<file path="config.mk">
export PLATFORM = asap7
export DESIGN_NAME = pipe_power_sequencer
export DESIGN_NICKNAME = d
export VERILOG_FILES = /design/src/rtl/pipe_pkg.sv /design/src/rtl/pipe_seq_timer.sv /design/src/rtl/pipe_power_sequencer.sv
export SDC_FILE = /design/constraint.sdc
export NUM_CORES = 1
export LEC_CHECK = 0
export BUFFER_PORTS_ARGS = -buffer_cell BUFx4_ASAP7_75t_R
export CORE_MARGIN = 1
export CORE_UTILIZATION = 29
export CORNER = TC
export CTS_BUF_LIST = BUFx4_ASAP7_75t_R BUFx8_ASAP7_75t_R
export DETAILED_ROUTE_END_ITERATION = 12
export PLACE_DENSITY_LB_ADDON = 0.08
export SLEW_MARGIN = 20
export SYNTH_ARGS = -nofsm -noshare
export SYNTH_HDL_FRONTEND = slang
export SYNTH_SLANG_ARGS = --single-unit
</file>
<file path="constraint.sdc">
# times in ps, capacitances in fF
create_clock -name pclk -period 440 [get_ports pclk]
set_clock_uncertainty 10 [all_clocks]
set_input_delay 44 -clock pclk [delete_from_list [all_inputs] [get_ports pclk]]
set_output_delay 44 -clock pclk [all_outputs]
set_load 3 [all_outputs]
</file>
<file path="src/rtl/pipe_pkg.sv">
// pipe_pkg
// Shared definitions for the PIPE power/receiver-detect sequencer:
//   - PIPE PowerDown encodings PD_P0 / PD_P0S / PD_P1 / PD_P2
//   - RXSTAT_DETECTED, the RxStatus code reported for a detected receiver
//   - seq_state_t, the sequencer state enumeration
//   - pd_from_target(), maps the 2-bit LTSSM target onto the 4-bit PowerDown bus
package pipe_pkg;

  localparam logic [3:0] PD_P0  = 4'd0;
  localparam logic [3:0] PD_P0S = 4'd1;
  localparam logic [3:0] PD_P1  = 4'd2;
  localparam logic [3:0] PD_P2  = 4'd3;

  localparam logic [2:0] RXSTAT_DETECTED = 3'b011;

  typedef enum logic [2:0] {
    RST_WAIT   = 3'd0,
    IDLE       = 3'd1,
    PWR_WAIT   = 3'd2,
    DET_ASSERT = 3'd3,
    DET_WAIT   = 3'd4,
    DET_DONE   = 3'd5
  } seq_state_t;

  function automatic logic [3:0] pd_from_target(input logic [1:0] target);
    return {2'b00, target};
  endfunction

endpackage

</file>
<file path="src/rtl/pipe_seq_timer.sv">
// pipe_seq_timer
// PhyStatus wait-timeout counter. Exists only when PIPE_SEQ_TIMEOUT_EN is
// defined; the default build has no timer at all.
// Ports:
//   pclk      in  PIPE clock
//   reset_n   in  asynchronous active-low reset
//   i_clear   in  hold the count at zero (sequencer not waiting)
//   i_run     in  sequencer is waiting for PhyStatus; count one per cycle
//   o_expire  out high in the wait cycle at whose end the count reaches
//                 TIMEOUT_CYCLES
`ifdef PIPE_SEQ_TIMEOUT_EN
module pipe_seq_timer #(
  parameter int TIMEOUT_CYCLES = 1024
) (
  input  logic pclk,
  input  logic reset_n,
  input  logic i_clear,
  input  logic i_run,
  output logic o_expire
);

  localparam int CNT_W = $clog2(TIMEOUT_CYCLES + 1);
  localparam logic [CNT_W-1:0] CNT_MAX  = CNT_W'(TIMEOUT_CYCLES);
  localparam logic [CNT_W-1:0] CNT_LAST = CNT_W'(TIMEOUT_CYCLES - 1);

  logic [CNT_W-1:0] r_cnt;

  always_ff @(posedge pclk or negedge reset_n) begin
    if (!reset_n) begin
      r_cnt <= '0;
    end else if (i_clear) begin
      r_cnt <= '0;
    end else if (i_run && (r_cnt != CNT_MAX)) begin
      r_cnt <= r_cnt + 1'b1;
    end
  end

  // The count reaches TIMEOUT_CYCLES on the edge closing this cycle, so the
  // sequencer leaves the wait on that same edge.
  assign o_expire = i_run && (r_cnt == CNT_LAST);

endmodule
`endif

</file>
<file path="src/rtl/pipe_power_sequencer.sv">
// pipe_power_sequencer
// Sequences PIPE power-state changes and receiver detection for all lanes in
// lockstep on behalf of the LTSSM. Each request is completed on the PHY's
// shared PhyStatus handshake and acknowledged with a one-cycle done pulse.
// Optional feature: define PIPE_SEQ_TIMEOUT_EN to abort a PhyStatus wait
// after TIMEOUT_CYCLES cycles (seq_error pulse plus the matching done pulse).
// Ports:
//   pclk, reset_n        PIPE clock, asynchronous active-low reset
//   pwr_req, pwr_target  level power-change request and target (0=P0..3=P2)
//   det_req              level receiver-detect request
//   elecidle_req         LTSSM transmitter electrical-idle request
//   PhyStatus, RxStatus  PHY completion strobe and per-lane status (3b/lane)
//   PowerDown, TxDetectRx_Loopback, TxElecIdle   PIPE controls to the PHY
//   busy                 sequencer not in IDLE
//   pwr_done, det_done   one-cycle completion pulses
//   det_result           per-lane receiver present, valid from det_done
//   seq_error            one-cycle timeout pulse (tied 0 without the timer)
module pipe_power_sequencer
  import pipe_pkg::*;
#(
  parameter int NUM_LANES      = 4,
  parameter int TIMEOUT_CYCLES = 1024
) (
  input  logic                   pclk,
  input  logic                   reset_n,
  input  logic                   pwr_req,
  input  logic [1:0]             pwr_target,
  input  logic                   det_req,
  input  logic                   elecidle_req,
  input  logic                   PhyStatus,
  input  logic [3*NUM_LANES-1:0] RxStatus,
  output logic [3:0]             PowerDown,
  output logic                   TxDetectRx_Loopback,
  output logic                   TxElecIdle,
  output logic                   busy,
  output logic                   pwr_done,
  output logic                   det_done,
  output logic [NUM_LANES-1:0]   det_result,
  output logic                   seq_error
);

  seq_state_t             r_state;
  seq_state_t             w_state_nxt;
  logic [3:0]             r_powerdown,  w_powerdown_nxt;
  logic                   r_txdet,      w_txdet_nxt;
  logic                   r_pwr_done,   w_pwr_done_nxt;
  logic                   r_det_done,   w_det_done_nxt;
  logic                   r_seq_error,  w_seq_error_nxt;
  logic                   r_det_pend,   w_det_pend_nxt;
  logic [NUM_LANES-1:0]   r_det_result, w_det_result_nxt;
  logic                   r_eidle;
  logic [NUM_LANES-1:0]   w_det_hit;
  logic [3:0]             w_target_pd;
  logic                   w_waiting;
  logic                   w_done_out;
  logic                   w_tmo_expire;

  assign w_target_pd = pd_from_target(pwr_target);
  assign w_waiting   = (r_state == PWR_WAIT) || (r_state == DET_WAIT);
  // A requester only drops its level request after seeing done, so no new
  // request is taken while a done pulse is on the outputs.
  assign w_done_out  = r_pwr_done || r_det_done;

  always_comb begin
    w_det_hit = '0;
    for (int i = 0; i < NUM_LANES; i++) begin
      w_det_hit[i] = (RxStatus[3*i +: 3] == RXSTAT_DETECTED);
    end
  end

`ifdef PIPE_SEQ_TIMEOUT_EN
  pipe_seq_timer #(
    .TIMEOUT_CYCLES (TIMEOUT_CYCLES)
  ) u_timer (
    .pclk     (pclk),
    .reset_n  (reset_n),
    .i_clear  (!w_waiting),
    .i_run    (w_waiting),
    .o_expire (w_tmo_expire)
  );
`else
  // Without the timer a PhyStatus wait never expires; the parameter stays
  // referenced so both builds share one parameter list.
  assign w_tmo_expire = (TIMEOUT_CYCLES < 0);
`endif

  // State register
  always_ff @(posedge pclk or negedge reset_n) begin
    if (!reset_n) begin
      r_state <= RST_WAIT;
    end else begin
      r_state <= w_state_nxt;
    end
  end

  // Next-state logic
  always_comb begin
    w_state_nxt = r_state;
    case (r_state)
      RST_WAIT: begin
        if (!PhyStatus) w_state_nxt = IDLE;
      end
      IDLE: begin
        if (!w_done_out) begin
          if (det_req) begin
            w_state_nxt = (r_powerdown == PD_P1) ? DET_ASSERT : PWR_WAIT;
          end else if (pwr_req && (w_target_pd != r_powerdown)) begin
            w_state_nxt = PWR_WAIT;
          end
        end
      end
      PWR_WAIT: begin
        if (PhyStatus) begin
          w_state_nxt = r_det_pend ? DET_ASSERT : IDLE;
        end else if (w_tmo_expire) begin
          w_state_nxt = IDLE;
        end
      end
      DET_ASSERT: w_state_nxt = DET_WAIT;
      DET_WAIT: begin
        if (PhyStatus) begin
          w_state_nxt = DET_DONE;
        end else if (w_tmo_expire) begin
          w_state_nxt = IDLE;
        end
      end
      DET_DONE: w_state_nxt = IDLE;
      default:  w_state_nxt = RST_WAIT;
    endcase
  end

  // Output logic: next values of the registered PIPE controls and pulses
  always_comb begin
    w_powerdown_nxt  = r_powerdown;
    w_txdet_nxt      = r_txdet;
    w_det_result_nxt = r_det_result;
    w_det_pend_nxt   = r_det_pend;
    w_pwr_done_nxt   = 1'b0;
    w_det_done_nxt   = 1'b0;
    w_seq_error_nxt  = 1'b0;
    case (r_state)
      IDLE: begin
        if (!w_done_out) begin
          if (det_req) begin
            // Detect only runs from P1; get there first without pwr_done.
            if (r_powerdown != PD_P1) begin
              w_powerdown_nxt = PD_P1;
              w_det_pend_nxt  = 1'b1;
            end else begin
              w_txdet_nxt = 1'b1;
            end
          end else if (pwr_req) begin
            if (w_target_pd == r_powerdown) begin
              w_pwr_done_nxt = 1'b1;
            end else begin
              w_powerdown_nxt = w_target_pd;
            end
          end
        end
      end
      PWR_WAIT: begin
        if (PhyStatus) begin
          if (r_det_pend) begin
            w_txdet_nxt    = 1'b1;
            w_det_pend_nxt = 1'b0;
          end else begin
            w_pwr_done_nxt = 1'b1;
          end
        end else if (w_tmo_expire) begin
          w_seq_error_nxt = 1'b1;
          if (r_det_pend) begin
            w_det_pend_nxt   = 1'b0;
            w_det_done_nxt   = 1'b1;
            w_det_result_nxt = '0;
          end else begin
            w_pwr_done_nxt = 1'b1;
          end
        end
      end
      DET_WAIT: begin
        if (PhyStatus) begin
          w_txdet_nxt      = 1'b0;
          w_det_done_nxt   = 1'b1;
          w_det_result_nxt = w_det_hit;
        end else if (w_tmo_expire) begin
          w_seq_error_nxt  = 1'b1;
          w_txdet_nxt      = 1'b0;
          w_det_done_nxt   = 1'b1;
          w_det_result_nxt = '0;
        end
      end
      default: ;
    endcase
  end

  always_ff @(posedge pclk or negedge reset_n) begin
    if (!reset_n) begin
      r_powerdown  <= PD_P1;
      r_txdet      <= 1'b0;
      r_pwr_done   <= 1'b0;
      r_det_done   <= 1'b0;
      r_seq_error  <= 1'b0;
      r_det_pend   <= 1'b0;
      r_det_result <= '0;
      r_eidle      <= 1'b1;
    end else begin
      r_powerdown  <= w_powerdown_nxt;
      r_txdet      <= w_txdet_nxt;
      r_pwr_done   <= w_pwr_done_nxt;
      r_det_done   <= w_det_done_nxt;
      r_seq_error  <= w_seq_error_nxt;
      r_det_pend   <= w_det_pend_nxt;
      r_det_result <= w_det_result_nxt;
      r_eidle      <= elecidle_req;
    end
  end

  assign PowerDown           = r_powerdown;
  assign TxDetectRx_Loopback = r_txdet;
  assign busy                = (r_state != IDLE);
  assign pwr_done            = r_pwr_done;
  assign det_done            = r_det_done;
  assign det_result          = r_det_result;
  assign seq_error           = r_seq_error;
  // The LTSSM controls electrical idle only in P0/P0s outside a detect.
  assign TxElecIdle = (((r_powerdown == PD_P0) || (r_powerdown == PD_P0S)) &&
                       (r_state != DET_ASSERT) && (r_state != DET_WAIT)) ?
                      r_eidle : 1'b1;

endmodule

</file>
==> impl_results.html, run 1 <==
<table>
<tr><th>Metric</th><th>Value</th></tr>
<tr><th colspan="2">CTS</th></tr>
<tr><td>Clock latency reported for the late side of the worst-skew pair</td><td>49 ps</td></tr>
<tr><td>Clk root buf</td><td>BUFx4_ASAP7_75t_R</td></tr>
<tr><td>Number of sinks driven by the clock tree</td><td>14</td></tr>
<tr><td>Number of buffers inserted to repair setup after CTS</td><td>0</td></tr>
<tr><td>Buffer depth of the longest clock path</td><td>2</td></tr>
<tr><td>CTS HTree Levels</td><td>1</td></tr>
<tr><td>CTS buffer count</td><td>3</td></tr>
<tr><td>CTS tree</td><td>done</td></tr>
<tr><td>Post-cts gate resize count</td><td>0</td></tr>
<tr><td>Clk slew on worst S/H paths</td><td>~18 ps</td></tr>
<tr><th colspan="2">Worst hold path</th></tr>
<tr><td>Worst min-delay path class</td><td>in -&gt; async</td></tr>
<tr><th colspan="2">Drt</th></tr>
<tr><td>WL M2</td><td>approximately 98 µm</td></tr>
<tr><td>DR WL M3</td><td>between 100 and 150 µm</td></tr>
<tr><td>Uppermost routed layer</td><td>M5</td></tr>
<tr><td>Antenna Violating Nets Remaining</td><td>0</td></tr>
<tr><td>First DRT Iteration DRCs</td><td>8</td></tr>
<tr><td>Via count</td><td>between 1000 and 1500</td></tr>
<tr><td>Via density per instance</td><td>5.203</td></tr>
<tr><td>Routed wl M4</td><td>~32 µm</td></tr>
<tr><td>DRC errors left</td><td>0</td></tr>
<tr><td>Detailed Routing Iterations Pass 1</td><td>3</td></tr>
<tr><td>WL final</td><td>approximately 280 µm</td></tr>
<tr><td>DR WL/cell</td><td>about 1.4 µm</td></tr>
<tr><th colspan="2">Global route</th></tr>
<tr><td>Pin count of the biggest net entering global routing</td><td>15</td></tr>
<tr><td>Total congestion overflow</td><td>0</td></tr>
<tr><td>GRT Util Overall</td><td>under 10%</td></tr>
<tr><td>Number of global-route vias before repair</td><td>1068</td></tr>
<tr><td>Global-route wire length before repair</td><td>479 µm</td></tr>
<tr><th colspan="2">Finish</th></tr>
<tr><td>Layout-stage area growth over the synthesis result</td><td>36.18%</td></tr>
<tr><td>Number of nets in the finished design</td><td>169</td></tr>
<tr><td>Share of final-layout standard cells stronger than drive strength 1</td><td>46.94%</td></tr>
<tr><td>Ant diodes</td><td>0</td></tr>
<tr><td>Final cell utilization of the core</td><td>40.66%</td></tr>
<tr><th colspan="2">Critical path</th></tr>
<tr><td>Category of the critical setup timing path</td><td>reg -&gt; out</td></tr>
<tr><td>Origin of the critical flop-to-flop path</td><td>r_state[0]$_DFFE_PN0P_</td></tr>
<tr><td>Register-to-register setup slack</td><td>185 ps</td></tr>
<tr><td>Critical R2R Capture</td><td>pwr_done$_DFF_PN0_</td></tr>
<tr><td>Data arrival at the endpoint of the critical path</td><td>295 ps</td></tr>
<tr><td>Startpoint type of the worst setup path</td><td>flip-flop</td></tr>
<tr><td>Worst-path maximum fanout</td><td>12</td></tr>
<tr><td>Endpoint type of the worst setup path</td><td>output pin</td></tr>
<tr><td>Data required, critical path</td><td>~390 ps</td></tr>
<tr><td>Worst Reg2Reg Path Length in Cells</td><td>4</td></tr>
<tr><th colspan="2">Timing</th></tr>
<tr><td>Transition time of the tightest slew-check pin</td><td>96.89 ps</td></tr>
<tr><td>RSZ-0062 raised after global routing</td><td>false</td></tr>
<tr><td>Final hold violation count</td><td>0</td></tr>
<tr><td>Total negative slack</td><td>0 ps</td></tr>
<tr><td>Clock period minus final worst setup slack</td><td>349.4 ps</td></tr>
<tr><td>Final setup violating endpoints</td><td>0</td></tr>
<tr><td>Post-layout worst setup margin</td><td>90.59 ps</td></tr>
<tr><td>Share of the clock period used by the worst path after layout</td><td>79.41%</td></tr>
<tr><td>Number of slew-limit violations in the final report</td><td>0</td></tr>
<tr><td>Slew Limit Headroom</td><td>69.72%</td></tr>
<tr><td>Max Clock Freq</td><td>2.862 GHz</td></tr>
<tr><th colspan="2">Power and ir drop</th></tr>
<tr><td>Leakage power</td><td>14.37 nW</td></tr>
<tr><td>Worst vdd ir</td><td>1.716 mV</td></tr>
<tr><td>Pwr/cell area</td><td>11360 nW/µm²</td></tr>
<tr><th colspan="2">Yosys</th></tr>
<tr><td>Seq cells post-synth</td><td>14</td></tr>
<tr><td>Cell Area, Synth</td><td>13.82 µm²</td></tr>
<tr><td>Mean area per synthesized cell</td><td>0.1342 µm²</td></tr>
<tr><td>Post-synth cell types</td><td>38</td></tr>
<tr><td>Seq/Total Area, Yosys</td><td>38.40%</td></tr>
<tr><td>Synthesized netlist cell count</td><td>103</td></tr>
<tr><td>Number of synthesis warnings</td><td>1</td></tr>
<tr><th colspan="2">Flow run</th></tr>
<tr><td>Max-cap check violation count</td><td>0</td></tr>
<tr><th colspan="2">Placed design</th></tr>
<tr><td>RePlAce Congestion</td><td>a little under 0.5</td></tr>
<tr><td>Setup slack at placement</td><td>147.5 ps</td></tr>
<tr><td>Number of port buffers</td><td>30</td></tr>
<tr><td>Detailed Place HPWL</td><td>between 200 and 250 µm</td></tr>
<tr><th colspan="2">Floorplan</th></tr>
<tr><td>Core Rows</td><td>25</td></tr>
<tr><td>Starting utilization of the core area</td><td>between 20% and 30%</td></tr>
<tr><td>Die area</td><td>79.26 µm²</td></tr>
<tr><td>Placeable core region</td><td>46.29 µm²</td></tr>
<tr><td>Vertical die dimension</td><td>8.903 µm</td></tr>
<tr><td>Die X</td><td>8.903 µm</td></tr>
<tr><td>Number of primary I/O pins</td><td>34</td></tr>
<tr><th colspan="2">Status</th></tr>
<tr><td>Run status</td><td>finished clean</td></tr>
</table>
[how the worst max path moves through the flow]
stage	slack (ps)	to	depth (start not counted)	from
CTS	92	TxElecIdle	5	r_state[1]$_DFFE_PN0P_
global route	80	TxElecIdle	5	r_state[1]$_DFFE_PN0P_
detailed placement	148	TxElecIdle	5	r_state[1]$_DFFE_PN0P_
global placement	150	TxElecIdle	5	r_state[1]$_DFFE_PN0P_
floorplan	211	TxElecIdle	5	r_state[2]$_DFFE_PN0P_
finish	91	TxElecIdle	5	r_state[1]$_DFFE_PN0P_
[cells in the final DEF (no fill, tap or decap)]
cell and count:
BUFx4_ASAP7_75t_R 33, INVx1_ASAP7_75t_R 20, DFFASRHQNx1_ASAP7_75t_R 14, TIEHIx1_ASAP7_75t_R 14
AND2x2_ASAP7_75t_R 7, AND3x1_ASAP7_75t_R 4, OR3x1_ASAP7_75t_R 4, AO21x1_ASAP7_75t_R 4
AND4x1_ASAP7_75t_R 4, AO21x2_ASAP7_75t_R 4, AND4x2_ASAP7_75t_R 3, OA21x2_ASAP7_75t_R 3
TIELOx1_ASAP7_75t_R 3, AND3x4_ASAP7_75t_R 2, INVx4_ASAP7_75t_R 2, XOR2x2_ASAP7_75t_R 2
NAND2x1_ASAP7_75t_R 2, AO32x1_ASAP7_75t_R 2, BUFx2_ASAP7_75t_R 2, INVx2_ASAP7_75t_R 1
INVx5_ASAP7_75t_R 1, NAND2x2_ASAP7_75t_R 1, OR2x2_ASAP7_75t_R 1, AND5x2_ASAP7_75t_R 1
AO32x2_ASAP7_75t_R 1, XNOR2x2_ASAP7_75t_R 1, NOR2x1_ASAP7_75t_R 1, OA31x2_ASAP7_75t_R 1
OA211x2_ASAP7_75t_R 1, AOI21x1_ASAP7_75t_R 1, OR4x2_ASAP7_75t_R 1, NOR3x1_ASAP7_75t_R 1
OAI21x1_ASAP7_75t_R 1, AOI211x1_ASAP7_75t_R 1, OR4x1_ASAP7_75t_R 1, AO22x2_ASAP7_75t_R 1
AOI22x1_ASAP7_75t_R 1
[critical path, cell delays in order, from the launching register on]
cell                     delay, ps
DFFASRHQNx1_ASAP7_75t_R         97
INVx1_ASAP7_75t_R               40
AND3x1_ASAP7_75t_R              26
OR2x2_ASAP7_75t_R               24
OR3x1_ASAP7_75t_R               29
BUFx4_ASAP7_75t_R               29
[synthesized netlist by cell type]
cell                     instances  area share, %
AND3x1_ASAP7_75t_R               4            2.5
TIELOx1_ASAP7_75t_R              1           0.32
AOI211x1_ASAP7_75t_R             1            1.3
INVx2_ASAP7_75t_R                1           0.42
BUFx4f_ASAP7_75t_R               1           0.84
AND3x4_ASAP7_75t_R               2            3.0
AOI22x1_ASAP7_75t_R              1            1.1
OR2x2_ASAP7_75t_R                1           0.63
AO21x1_ASAP7_75t_R               4            2.5
OR4x2_ASAP7_75t_R                1           0.84
BUFx2_ASAP7_75t_R                3            1.6
OAI21x1_ASAP7_75t_R              1           0.84
AO32x2_ASAP7_75t_R               1           0.95
NOR3x1_ASAP7_75t_R               1            1.2
OA211x2_ASAP7_75t_R              1           0.84
AO32x1_ASAP7_75t_R               2            1.7
XOR2x2_ASAP7_75t_R               2            2.3
INVx1_ASAP7_75t_R               20            6.3
OA21x2_ASAP7_75t_R               3            2.2
AND2x2_ASAP7_75t_R               7            4.4
XNOR2x2_ASAP7_75t_R              1            1.2
NOR2x1_ASAP7_75t_R               1           0.63
INVx4_ASAP7_75t_R                2            1.3
NAND2x1_ASAP7_75t_R              2            1.3
AND5x2_ASAP7_75t_R               1            2.1
OR4x1_ASAP7_75t_R                1           0.74
OA31x2_ASAP7_75t_R               1            1.6
OR3x1_ASAP7_75t_R                4            2.5
AND4x1_ASAP7_75t_R               4            3.0
AND4x2_ASAP7_75t_R               3            2.5
AO21x2_ASAP7_75t_R               4            3.0
TIEHIx1_ASAP7_75t_R              1           0.32
NAND2x2_ASAP7_75t_R              1            1.1
BUFx6f_ASAP7_75t_R               2            2.1
AOI21x1_ASAP7_75t_R              1           0.84
DFFASRHQNx1_ASAP7_75t_R         14             38
AO22x2_ASAP7_75t_R               1            1.1
INVx5_ASAP7_75t_R                1           0.74
[cell type report]
class | instances | area (µm²)
tie cells | 17 | 0.7436
flip-flops and latches | 14 | 5.307
fillers | 264 | 27.47
clock buffers | 3 | 0.3062
inverters | 24 | 1.210
multi-input cells | 57 | 6.590
repair buffers | 32 | 3.208
well taps | 50 | 1.458
[registers in the layout, indices dropped and copies added (netlist names)]
register	cells
r_state	3
pwr_done	1
det_result	4
r_eidle	1
TxDetectRx_Loopback	1
PowerDown	2
det_done	1
r_det_pend	1
[cell families (layout without fill, tap and decap cells)]
family	count (synthesis)	in the layout	synth area share, %
simple gates	33	33	26.37
buf+inv	30	59	13.29
other cells	2	17	0.6329
compound gates	21	21	17.83
flops	14	14	38.40
xor+xnor	3	3	3.481
[timing repair]
action	in CTS	in global routing
hold endpoints to repair	15	0
hold buffers	2	0
endpoints found under the setup margin	0	0
[metal layers]
metal | global-route usage, % | vias up
M7 | 0 | -
M6 | 0 | 0
M5 | 2.879 | 0
M4 | 2.854 | 19
M1 | - | 412
M3 | 9.306 | 60
M2 | 9.272 | 534
[metrics by stage]
step	power [W]	instances	instance area, µm²	hold slack, ps
after global placement	0.0001909	192	18.37	41.20
after global routing	0.0002227	197	18.82	0.07362
after detailed placement	0.0001908	192	18.37	41.38
after CTS	0.0002155	197	18.82	0.8032
final	0.0002138	197	18.82	0.1970
after floorplan	0.0001674	118	14.48	7.332
[power breakdown]
group,internal (W),switching (W)
combinational,0.0000691,0.0000555
sequential,0.0000471,0.0000179
clock,0.0000123,0.0000118
total,0.000129,0.0000852
Note: power is estimated with default switching activity, not from simulation.
==> run 2, diff against run 1 <==
Clock period 440 ps to 350 ps, I/O delays scaled along.
==> run 2 against run 1 <==
  * Critical path depth shrank 1
  * Highest routed layer unchanged
  * Non-clock buffer count is 5 higher
  * Via count up 5.3%
  * First-iteration DRC count stayed put
==> impl_results.html, run 2 (synthesis results as in run 1) <==
<table>
<tr><th>Metric</th><th>Value</th></tr>
<tr><th colspan="2">Drt</th></tr>
<tr><td>WL final</td><td>288 µm (+2.5%)</td></tr>
<tr><td>First DRT Iteration DRCs</td><td>8 (unchanged)</td></tr>
<tr><td>DR WL M3</td><td>135 µm (+2.3%)</td></tr>
<tr><td>Via count</td><td>1079 (+5.3%)</td></tr>
<tr><td>Detailed Routing Iterations Pass 1</td><td>2 (-1)</td></tr>
<tr><td>Via density per instance</td><td>5.342 (+2.7%)</td></tr>
<tr><td>Uppermost routed layer</td><td>M5</td></tr>
<tr><td>DR WL/cell</td><td>1.426 µm (about the same)</td></tr>
<tr><td>Routed wl M4</td><td>33 µm (+3.1%)</td></tr>
<tr><td>DRC errors left</td><td>0 (unchanged)</td></tr>
<tr><td>Antenna Violating Nets Remaining</td><td>0 (unchanged)</td></tr>
<tr><td>WL M2</td><td>104 µm (+6.1%)</td></tr>
<tr><th colspan="2">Critical path</th></tr>
<tr><td>Category of the critical setup timing path</td><td>reg -&gt; out</td></tr>
<tr><td>Worst Reg2Reg Path Length in Cells</td><td>4 (unchanged)</td></tr>
<tr><td>Data arrival at the endpoint of the critical path</td><td>280 ps (-15 ps)</td></tr>
<tr><td>Register-to-register setup slack</td><td>94 ps (-90 ps)</td></tr>
<tr><td>Startpoint type of the worst setup path</td><td>flip-flop</td></tr>
<tr><td>Origin of the critical flop-to-flop path</td><td>r_state[0]$_DFFE_PN0P_</td></tr>
<tr><td>Endpoint type of the worst setup path</td><td>output pin</td></tr>
<tr><td>Data required, critical path</td><td>305 ps (-81 ps)</td></tr>
<tr><td>Critical R2R Capture</td><td>pwr_done$_DFF_PN0_</td></tr>
<tr><td>Worst-path maximum fanout</td><td>9 (-3)</td></tr>
<tr><th colspan="2">CTS</th></tr>
<tr><td>CTS buffer count</td><td>3 (unchanged)</td></tr>
<tr><td>CTS tree</td><td>done</td></tr>
<tr><td>CTS HTree Levels</td><td>1 (unchanged)</td></tr>
<tr><td>Clk root buf</td><td>BUFx4_ASAP7_75t_R</td></tr>
<tr><td>Clk slew on worst S/H paths</td><td>19 ps (about the same)</td></tr>
<tr><td>Buffer depth of the longest clock path</td><td>2 (unchanged)</td></tr>
<tr><td>Number of sinks driven by the clock tree</td><td>14 (unchanged)</td></tr>
<tr><td>Clock latency reported for the late side of the worst-skew pair</td><td>49 ps (about the same)</td></tr>
<tr><th colspan="2">Status</th></tr>
<tr><td>Run status</td><td>finished clean</td></tr>
<tr><th colspan="2">Timing</th></tr>
<tr><td>Share of the clock period used by the worst path after layout</td><td>92.83%</td></tr>
<tr><td>Post-layout worst setup margin</td><td>25.09 ps (-65.49 ps)</td></tr>
<tr><td>Slew Limit Headroom</td><td>71.84% (+2.1 points)</td></tr>
<tr><td>RSZ-0062 raised after global routing</td><td>false</td></tr>
<tr><td>Transition time of the tightest slew-check pin</td><td>90.10 ps (-6.792 ps)</td></tr>
<tr><td>Final hold violation count</td><td>0 (unchanged)</td></tr>
<tr><td>Number of slew-limit violations in the final report</td><td>0 (unchanged)</td></tr>
<tr><td>Total negative slack</td><td>0 ps (unchanged)</td></tr>
<tr><td>Max Clock Freq</td><td>just over 3 GHz</td></tr>
<tr><td>Clock period minus final worst setup slack</td><td>324.9 ps</td></tr>
<tr><td>Final setup violating endpoints</td><td>0 (unchanged)</td></tr>
<tr><th colspan="2">Finish</th></tr>
<tr><td>Number of fill cells in the layout</td><td>258 (-2.3%)</td></tr>
<tr><td>Number of nets in the finished design</td><td>174 (+3.0%)</td></tr>
<tr><td>Layout-stage area growth over the synthesis result</td><td>39.13%</td></tr>
<tr><td>Share of final-layout standard cells stronger than drive strength 1</td><td>48.68% (+1.7 points)</td></tr>
<tr><td>Ant diodes</td><td>0 (unchanged)</td></tr>
<tr><td>Number of flip-flops in the largest register</td><td>4 (unchanged)</td></tr>
<tr><td>Sequential cell area</td><td>5.307 µm² (unchanged)</td></tr>
<tr><td>Leading cell types in the layout, fill and taps excluded</td><td>BUFx4_ASAP7_75t_R, INVx1_ASAP7_75t_R, DFFASRHQNx1_ASAP7_75t_R, TIEHIx1_ASAP7_75t_R, AND2x2_ASAP7_75t_R</td></tr>
<tr><td>Commonest non-fill, non-tap cell in the layout</td><td>BUFx4_ASAP7_75t_R</td></tr>
<tr><td>Multi-input combinational cell area</td><td>6.590 µm² (unchanged)</td></tr>
<tr><th colspan="2">Global route</th></tr>
<tr><td>GRT Util Overall</td><td>4.909% (-0.021 points)</td></tr>
<tr><td>Pin count of the biggest net entering global routing</td><td>15 (unchanged)</td></tr>
<tr><td>Number of global-route vias before repair</td><td>1104 (+3.4%)</td></tr>
<tr><td>Global-route wire length before repair</td><td>481 µm (+0.42%)</td></tr>
<tr><td>Total congestion overflow</td><td>0 (unchanged)</td></tr>
<tr><th colspan="2">Power and ir drop</th></tr>
<tr><td>Pwr/cell area</td><td>14350 nW/µm² (+26%)</td></tr>
<tr><td>Leakage power</td><td>14.88 nW (+3.6%)</td></tr>
<tr><td>Switching part of the total</td><td>39.55% (-0.30 points)</td></tr>
<tr><td>Relative contribution of the clock network to total power</td><td>11.1% (-0.2 points)</td></tr>
<tr><td>Part of the power in combinational logic</td><td>60.7% (+2.4 points)</td></tr>
<tr><td>Worst vdd ir</td><td>2.721 mV (+59%)</td></tr>
<tr><td>Internal power</td><td>0.0001668 W (+30%)</td></tr>
<tr><td>Sequential Power Share</td><td>28.2% (-2.2 points)</td></tr>
<tr><td>Switching Power</td><td>0.0001091 W (+28%)</td></tr>
<tr><th colspan="2">Worst hold path</th></tr>
<tr><td>Hold_sp</td><td>pwr_target[1]</td></tr>
<tr><td>Worst min-delay path class</td><td>in -&gt; reg</td></tr>
<tr><td>Worst hold endpoint</td><td>PowerDown[1]$_DFFE_PN1P_</td></tr>
<tr><td>Number of instances on the worst hold path</td><td>3</td></tr>
<tr><th colspan="2">Floorplan</th></tr>
<tr><td>Number of primary I/O pins</td><td>34 (unchanged)</td></tr>
<tr><td>Core Rows</td><td>25 (unchanged)</td></tr>
<tr><td>Starting utilization of the core area</td><td>29.86% (unchanged)</td></tr>
<tr><td>Die area</td><td>79.26 µm² (unchanged)</td></tr>
<tr><td>Placeable core region</td><td>46.29 µm² (unchanged)</td></tr>
<tr><td>Vertical die dimension</td><td>8.903 µm (unchanged)</td></tr>
<tr><td>Die X</td><td>8.903 µm (unchanged)</td></tr>
<tr><th colspan="2">Placed design</th></tr>
<tr><td>RePlAce Congestion</td><td>0.4911 (-0.49%)</td></tr>
<tr><td>Detailed Place HPWL</td><td>238.2 µm (-0.13%)</td></tr>
<tr><td>Setup slack at placement</td><td>66.87 ps (-80.67 ps)</td></tr>
<tr><td>Number of port buffers</td><td>30 (unchanged)</td></tr>
<tr><th colspan="2">Flow run</th></tr>
<tr><td>Max-cap check violation count</td><td>0 (unchanged)</td></tr>
</table>
-- run 2: cell count changes in the layout (fill, tap and decap cells not counted), sizes merged --
cell | before | now
BUF | 35 | 40
-- run 2: worst max-delay path by stage --
stage                               to                   start  slack [ps]
finish                      TxElecIdle  r_state[0]$_DFFE_PN0P_          25
global route                TxElecIdle  r_state[0]$_DFFE_PN0P_          19
CTS                         TxElecIdle  r_state[1]$_DFFE_PN0P_          11
detailed placement          TxElecIdle  r_state[1]$_DFFE_PN0P_          67
global placement            TxElecIdle  r_state[1]$_DFFE_PN0P_          69
floorplan           pwr_done$_DFF_PN0_  r_state[1]$_DFFE_PN0P_         124
-- run 2: cell type report --
type / count / area share [%]
well taps: 50 / 7.582
clock buffers: 3 / 1.592
repair buffers: 37 / 18.80
tie cells: 17 / 3.867
flip-flops and latches: 14 / 27.60
inverters: 24 / 6.293
multi-input cells: 57 / 34.27
-- run 2: worst max-delay path, stage by stage, from the launching register on --
cell                     delay [ps]
DFFASRHQNx1_ASAP7_75t_R          95
AND3x4_ASAP7_75t_R               52
OR2x2_ASAP7_75t_R                25
OR3x1_ASAP7_75t_R                29
BUFx4_ASAP7_75t_R                28
-- run 2: repair_timing --
item	4_1_cts	5_1_grt
hold buffers	4	0
setup buffers	0	3
hold endpoints to repair	15	0
gates resized for setup	0	0
setup endpoints to repair	0	1
-- run 2: metal layers --
metal,vias to the layer above,GRT usage [%]
M1,422,-
M5,0,2.492
M2,580,9.627
M7,-,0
M6,0,0
M3,61,9.306
M4,16,2.696
-- run 2: stage by stage --
step,hold slack (ps),util (%),area [µm²],power [W],instances
after CTS,1.580,40.98,18.97,0.0002712,199
after global routing,2.602,41.54,19.23,0.0002867,202
final,2.376,41.54,19.23,0.0002759,202
after floorplan,-1.668,-,14.48,0.0002104,118
after global placement,32.22,39.68,18.37,0.0002399,192
after detailed placement,32.50,39.68,18.37,0.0002395,192
-- run 2: power by group through the flow --
| stage | Combinational, W | Clock (W) | Sequential (W) |
|---|---|---|---|
| finish | 0.000167 | 0.0000307 | 0.0000778 |
| floorplan | 0.000141 | 0 | 0.0000698 |
| global placement | 0.000157 | 0 | 0.0000826 |
| detailed placement | 0.000157 | 0 | 0.0000827 |
| global route | 0.000175 | 0.0000327 | 0.0000793 |
| CTS | 0.000158 | 0.0000313 | 0.0000816 |
